==> src/rtl/palette_arbiter_pkg.sv <==
// Shared types and constants for the palette ROM arbiter: FSM state
// encoding, palette index/colour widths and the black index/colour.
package palette_arbiter_pkg;

    localparam int PAL_IDX_W   = 4;
    localparam int PAL_COLOR_W = 24;

    typedef enum logic [1:0] {
        ST_IDLE = 2'd0,
        ST_ADDR = 2'd1,
        ST_DATA = 2'd2
    } state_t;

    localparam logic [PAL_IDX_W-1:0]   IDX_BLACK   = 4'd7;
    localparam logic [PAL_COLOR_W-1:0] COLOR_BLACK = 24'h000000;

endpackage

==> src/rtl/palette_arbiter_rr_pick.sv <==
// Combinational round-robin picker: first set request at or above ptr,
// wrapping from NREQ-1 back to 0.
module palette_arbiter_rr_pick #(
    parameter int NREQ = 4,
    parameter int ID_W = $clog2(NREQ)
) (
    input  logic [NREQ-1:0] req,
    input  logic [ID_W-1:0] ptr,
    output logic [ID_W-1:0] winner,
    output logic            any
);

    // Two passes replace a modulo search: upper segment first, then the wrap.
    always_comb begin
        winner = '0;
        any    = 1'b0;
        for (int j = 0; j < NREQ; j++) begin
            if (!any && req[j] && (ID_W'(j) >= ptr)) begin
                any    = 1'b1;
                winner = ID_W'(j);
            end
        end
        for (int j = 0; j < NREQ; j++) begin
            if (!any && req[j] && (ID_W'(j) < ptr)) begin
                any    = 1'b1;
                winner = ID_W'(j);
            end
        end
    end

endmodule

==> src/rtl/palette_arbiter.sv <==
// Round-robin arbiter sharing one registered palette ROM among NREQ clients.
// Optional macro PALETTE_ARB_BLANK_EN adds a blank input that holds off grants.
module palette_arbiter
    import palette_arbiter_pkg::*;
#(
    parameter int NREQ    = 4,
    parameter int IDX_W   = PAL_IDX_W,
    parameter int COLOR_W = PAL_COLOR_W,
    parameter int ID_W    = $clog2(NREQ)
) (
    input  logic                  CLK,
    input  logic                  RST,
`ifdef PALETTE_ARB_BLANK_EN
    input  logic                  blank,
`endif
    input  logic [NREQ-1:0]       req,
    input  logic [NREQ*IDX_W-1:0] req_idx,
    output logic [NREQ-1:0]       gnt,
    output logic [IDX_W-1:0]      rom_sw,
    input  logic [COLOR_W-1:0]    rom_color,
    output logic                  rsp_valid,
    output logic [ID_W-1:0]       rsp_id,
    output logic [COLOR_W-1:0]    rsp_color
);

    state_t               state, state_nx;
    logic [ID_W-1:0]      cur_id, cur_id_nx;
    logic [ID_W-1:0]      rr_ptr, rr_ptr_nx;
    logic [NREQ-1:0]      gnt_nx;
    logic [IDX_W-1:0]     rom_sw_nx;
    logic                 rsp_valid_nx;
    logic [ID_W-1:0]      rsp_id_nx;
    logic [COLOR_W-1:0]   rsp_color_nx;
    logic [ID_W-1:0]      winner;
    logic                 any;
    logic                 arb_en;
    logic [IDX_W-1:0]     idx_arr [NREQ];

`ifdef PALETTE_ARB_BLANK_EN
    assign arb_en = !blank;
`else
    assign arb_en = 1'b1;
`endif

    always_comb begin
        for (int k = 0; k < NREQ; k++) begin
            idx_arr[k] = req_idx[k*IDX_W +: IDX_W];
        end
    end

    palette_arbiter_rr_pick #(
        .NREQ (NREQ),
        .ID_W (ID_W)
    ) u_pick (
        .req    (req),
        .ptr    (rr_ptr),
        .winner (winner),
        .any    (any)
    );

    always_ff @(posedge CLK or posedge RST) begin
        if (RST) state <= ST_IDLE;
        else     state <= state_nx;
    end

    always_comb begin
        state_nx = state;
        case (state)
            ST_IDLE: if (arb_en && any) state_nx = ST_ADDR;
            ST_ADDR: state_nx = ST_DATA;
            ST_DATA: state_nx = ST_IDLE;
            default: state_nx = ST_IDLE;
        endcase
    end

    // Next values of the registered outputs; requests are only looked at in IDLE.
    always_comb begin
        gnt_nx       = '0;
        rom_sw_nx    = rom_sw;
        cur_id_nx    = cur_id;
        rr_ptr_nx    = rr_ptr;
        rsp_valid_nx = 1'b0;
        rsp_id_nx    = rsp_id;
        rsp_color_nx = rsp_color;
        case (state)
            ST_IDLE: begin
                if (!arb_en) begin
                    rom_sw_nx = IDX_W'(IDX_BLACK);
                end else if (any) begin
                    rom_sw_nx = idx_arr[winner];
                    gnt_nx    = NREQ'(1) << winner;
                    cur_id_nx = winner;
                end
            end
            ST_DATA: begin
                rsp_valid_nx = 1'b1;
                rsp_id_nx    = cur_id;
                rsp_color_nx = rom_color;
                rr_ptr_nx    = (cur_id == ID_W'(NREQ-1)) ? '0 : cur_id + 1'b1;
            end
            default: ;
        endcase
    end

    always_ff @(posedge CLK or posedge RST) begin
        if (RST) begin
            gnt       <= '0;
            rom_sw    <= '0;
            cur_id    <= '0;
            rr_ptr    <= '0;
            rsp_valid <= 1'b0;
            rsp_id    <= '0;
            rsp_color <= COLOR_W'(COLOR_BLACK);
        end else begin
            gnt       <= gnt_nx;
            rom_sw    <= rom_sw_nx;
            cur_id    <= cur_id_nx;
            rr_ptr    <= rr_ptr_nx;
            rsp_valid <= rsp_valid_nx;
            rsp_id    <= rsp_id_nx;
            rsp_color <= rsp_color_nx;
        end
    end

endmodule

==> config.mk <==
export PLATFORM = asap7
export DESIGN_NAME = palette_arbiter
export DESIGN_NICKNAME = d
export VERILOG_FILES = /design/src/rtl/palette_arbiter_pkg.sv /design/src/rtl/palette_arbiter_rr_pick.sv /design/src/rtl/palette_arbiter.sv
export SDC_FILE = /design/constraint.sdc
export NUM_CORES = 1
export LEC_CHECK = 0
export CELL_PAD_IN_SITES_DETAIL_PLACEMENT = 1
export CELL_PAD_IN_SITES_GLOBAL_PLACEMENT = 1
export CORE_MARGIN = 1.2
export CORE_UTILIZATION = 40
export CORNER = WC
export CTS_CLUSTER_SIZE = 14
export DETAILED_ROUTE_END_ITERATION = 6
export DONT_BUFFER_PORTS = 1
export PLACE_DENSITY = 0.76
export SYNTH_ARGS = -nofsm -noshare
export SYNTH_HDL_FRONTEND = slang
export SYNTH_SLANG_ARGS = --single-unit
export TNS_END_PERCENT = 5
==> constraint.sdc <==
# times in ps, capacitances in fF
create_clock -name CLK -period 365 [get_ports CLK]
set_input_delay 54.75 -clock CLK [delete_from_list [all_inputs] [get_ports CLK]]
set_output_delay 54.75 -clock CLK [all_outputs]
set_load 1 [all_outputs]
==> impl_summary.md <==
Setup path
At the worst endpoint, the required time is 441 ps. STA puts the critical path data arrival time at 458 ps. The setup slack of the most critical reg-to-reg path is -18 ps.

By instance count, the cell type seen most on the critical path is OA211x2_ASAP7_75t_R. The startpoint identified for the worst register-to-register timing path is rr_ptr[1]. The largest single stage delay on the critical path is 120 ps. The critical path start-end classification is flip-flop to flip-flop. The sum of buffers and inverters on the critical path is 0.

Tracing the worst setup path back leads to its startpoint at rr_ptr[1]. In this run the worst path has a maximum fanout of 5. The critical path endpoint category is a flip-flop. The cell type of the slowest stage on the worst timing path is DFFASRHQNx1_ASAP7_75t_R. Walking the worst path, the cells encountered are OAI21x1 -> AO221x1 -> OA211x2 -> OR4x1 -> OA211x2. The startpoint type of the worst setup path is a flip-flop. The kind of cell adding the most delay to the critical path is compound AO/OA/AOI/OAI gates.

Routing
The number of design rule violations left after detail routing is 0. The count of routing violations after the opening detailed-route iteration is 54. Once detail routing completed, the nets flagged for antenna violations numbered 0.

The final wirelength is 671 um. The routed layout has 2162 vias. The first-pass iteration count of the detailed router is 3. The average routed wire per standard cell is 2.00 um.

The average via count per standard cell is 6.45.

STA
The clock skew after layout is 7.42 ps. The number of setup violations in the final report is 6. Across all setup checks in the final design, the least slack found is -17.6 ps.

The total count of hold-check failures in the final report came to 0. On the final layout, the worst hold slack is 7.52 ps. Based on the critical path, the design can be clocked at up to 2610 MHz. The final cycle utilization of the critical path is 105%.

For the pin with the worst max-slew slack, the measured transition is 138 ps. Measured against its own limit, the worst slew margin works out to 56.9%. Setup repair after global routing could not meet its margin everywhere. For the finished layout, the period the worst path requires is 383 ps. The number of max-slew violations in the final report was 0.

Logic synthesis
The post-synthesis sequential element count is 41. The share of the synthesized area in the top cell type is 49.8%. The synthesized netlist occupies a cell area of 31.2 um^2. The synthesized area per cell is 0.143 um^2. Sequential elements use 49.8% of the synthesized area.

By area the synthesized netlist is led by DFFASRHQNx1_ASAP7_75t_R (50%), OA21x2_ASAP7_75t_R (9.5%), OR3x1_ASAP7_75t_R (7.6%). The leading area contributor after synthesis is DFFASRHQNx1_ASAP7_75t_R. For this run, the number of Yosys warnings is 1. The post-synthesis cell type count is 29.

The cell count after synthesis came out at 218.

Clock tree
The number of buffers inserted during clock tree synthesis is 5. CTS saw 41 sinks. The worst-skew pair later-pin latency is 78 ps.

The largest buffer count on any clock path is 2. TritonCTS built the clock tree. Clock-pin slew was measured on the worst setup and hold paths at 52 ps. The tree is rooted in a BUFx2_ASAP7_75t_R.

The count of H-tree levels built during CTS is 2.

Layout
The share of the core filled with cells is 47.0%. The total of fill cells in the finished design is 533. Cells with a size suffix above 1 make up 32.5% of the layout. The final cell count without fillers is 335.

The antenna cell count is 0. The net count of the finished layout is 317. Relative to the synthesized area, the layout overhead comes to 13.7%.

Power
The power density over the cells is 14200 nW/um^2. The reported leakage power is 285 nW. The worst-case vdd ir drop is 0.00275 V. The final total power is 504 uW.

Hold path
The hold path startpoint is req[2]. The classification of the worst-slack hold path is primary input to flip-flop.

Floorplan
In this run the standard cell core region covers 75.6 um^2. From bottom edge to top edge, the die measures 11.2 um. The floorplan has 32 rows.

The initial utilization of the core area, before any placement, comes to 41.3%. The die is 11.2 um wide. The number of placed I/O pins is 81. The die outline area is 126 um^2.

Global routing
The number of global-route vias before repair is 2041. For this run the aggregate overflow at the end of global routing stands at 0. Global routing used 6.45% of the available tracks across all layers. The first global-routing pass estimated 1030 um of wire. Entering global routing, the biggest net connects 24 pins.

Placement
The number of placed instances, taps included, is 319. Routability-driven placement finished with a final weighted congestion of 0.509. The quantity of I/O buffers inserted on ports is 0. The post-placement worst setup slack is -21.7 ps. The HPWL after detailed placement is 520 um.

Job
The number of violations of the max-capacitance limit is 0.

Run status
The final reports fail on setup timing. The flow ran to the end, but the final reports show violations.
## metal layers
layer | up-vias | routed length, um | part of all wire (%) | global-route usage [%]
M3 | 145 | 300 | 45 | 12.4
M5 | 0 | 49 | 7.3 | 2.50
M1 | 780 | - | - | -
M2 | 1191 | 248 | 37 | 13.7
M7 | - | 0 | 0 | 0
M4 | 46 | 72 | 11 | 3.11
M6 | 0 | 0 | 0 | 0
## Yosys cell counts (all sizes together)
| library cell | n |
|---|---|
| NOR2 | 1 |
| OA211 | 13 |
| AND4 | 1 |
| AND5 | 1 |
| OR4 | 4 |
| OA21 | 29 |
| DFFASRHQN | 41 |
| OR2 | 4 |
| XOR2 | 1 |
| AOI221 | 2 |
| BUF | 17 |
| AO21 | 2 |
| AND3 | 1 |
| OAI21 | 3 |
| AO221 | 1 |
| NAND2 | 10 |
| NOR3 | 1 |
| AO22 | 6 |
| TIEHI | 1 |
| OR3 | 27 |
| AOI21 | 1 |
| INV | 44 |
| AND2 | 6 |
| NAND3 | 1 |
## cell usage in the layout (no fill, tap or decap), types with 2 or more instances in the layout
cell and count:
INVx1_ASAP7_75t_R 41, DFFASRHQNx1_ASAP7_75t_R 41, TIEHIx1_ASAP7_75t_R 41, OA21x2_ASAP7_75t_R 29, OR3x1_ASAP7_75t_R 27, BUFx2_ASAP7_75t_R 26, OA211x2_ASAP7_75t_R 13, NAND2x1_ASAP7_75t_R 9
AO22x1_ASAP7_75t_R 6, AND2x2_ASAP7_75t_R 6, OR4x1_ASAP7_75t_R 4, INVx2_ASAP7_75t_R 3, OR2x2_ASAP7_75t_R 3, OAI21x1_ASAP7_75t_R 3, AOI221x1_ASAP7_75t_R 2, BUFx3_ASAP7_75t_R 2
## where the power goes
group | leakage [nW] | switching (mW) | total, mW | internal [mW]
Sequential | 104 | 0.0238 | 0.205 | 0.181
Clock | 8.96 | 0.0308 | 0.0511 | 0.0203
Combinational | 172 | 0.128 | 0.249 | 0.120
Total | 285 | 0.183 | 0.504 | 0.321
## layout make-up
| type | instances | area [um^2] | area share [%] |
|---|---|---|---|
| flip-flops and latches | 41 | 15.5 | 43.8 |
| multi-input cells | 115 | 12.0 | 33.7 |
| inverters | 44 | 1.97 | 5.55 |
| well taps | 64 | 1.87 | 5.26 |
| tie cells | 41 | 1.79 | 5.05 |
| repair buffers | 23 | 1.75 | 4.93 |
| clock buffers | 7 | 0.612 | 1.73 |
## through the flow
step	TNS [ps]	instance area (um^2)
floorplan	-134	33.0
global placement	-42.2	34.1
detailed placement	-88.7	34.1
CTS	-93.6	35.3
global route	-174	35.5
finish	-81.4	35.5
## worst min-delay path, delay by kind of cell
family           cells  cell delay [ps]
AO/OA/AOI/OAI        2               35
AND/OR/NAND/NOR      1               25
## state kept, by name, indices dropped and copies added, names as in the netlist
name       count
rsp_color     24
state          2
rsp_id         2
gnt            4
rom_sw         4
cur_id         2
rr_ptr         2
rsp_valid      1
## path summary, 6_finish.rpt
path / endpoint / cells after the start
worst max-delay path: rom_sw[2] / 5
worst min-delay path: gnt[1] / 3
worst max register to register: rom_sw[2] / 5
worst min register to register: cur_id[1] / 1
max in group asynchronous: rr_ptr[0] / 4
min in group asynchronous: rsp_color[10] / 3
## logic make-up after synthesis
kind of cell | count (synthesis) | share of synthesized area (%)
AND/OR/NAND/NOR | 57 | 16.9
flip-flops | 41 | 49.8
XOR/XNOR | 1 | 0.514
AO/OA/AOI/OAI | 57 | 20.7
other | 1 | 0.140
buffers and inverters | 61 | 12.0
## timing repair
item	4_1_cts	5_1_grt
pin swaps	1	2
setup buffers	4	0
hold endpoints to repair	21	2
resized for setup	1	0
endpoints found under the setup margin	7	8
hold buffers	3	2
(Power assumes the default switching activity.)
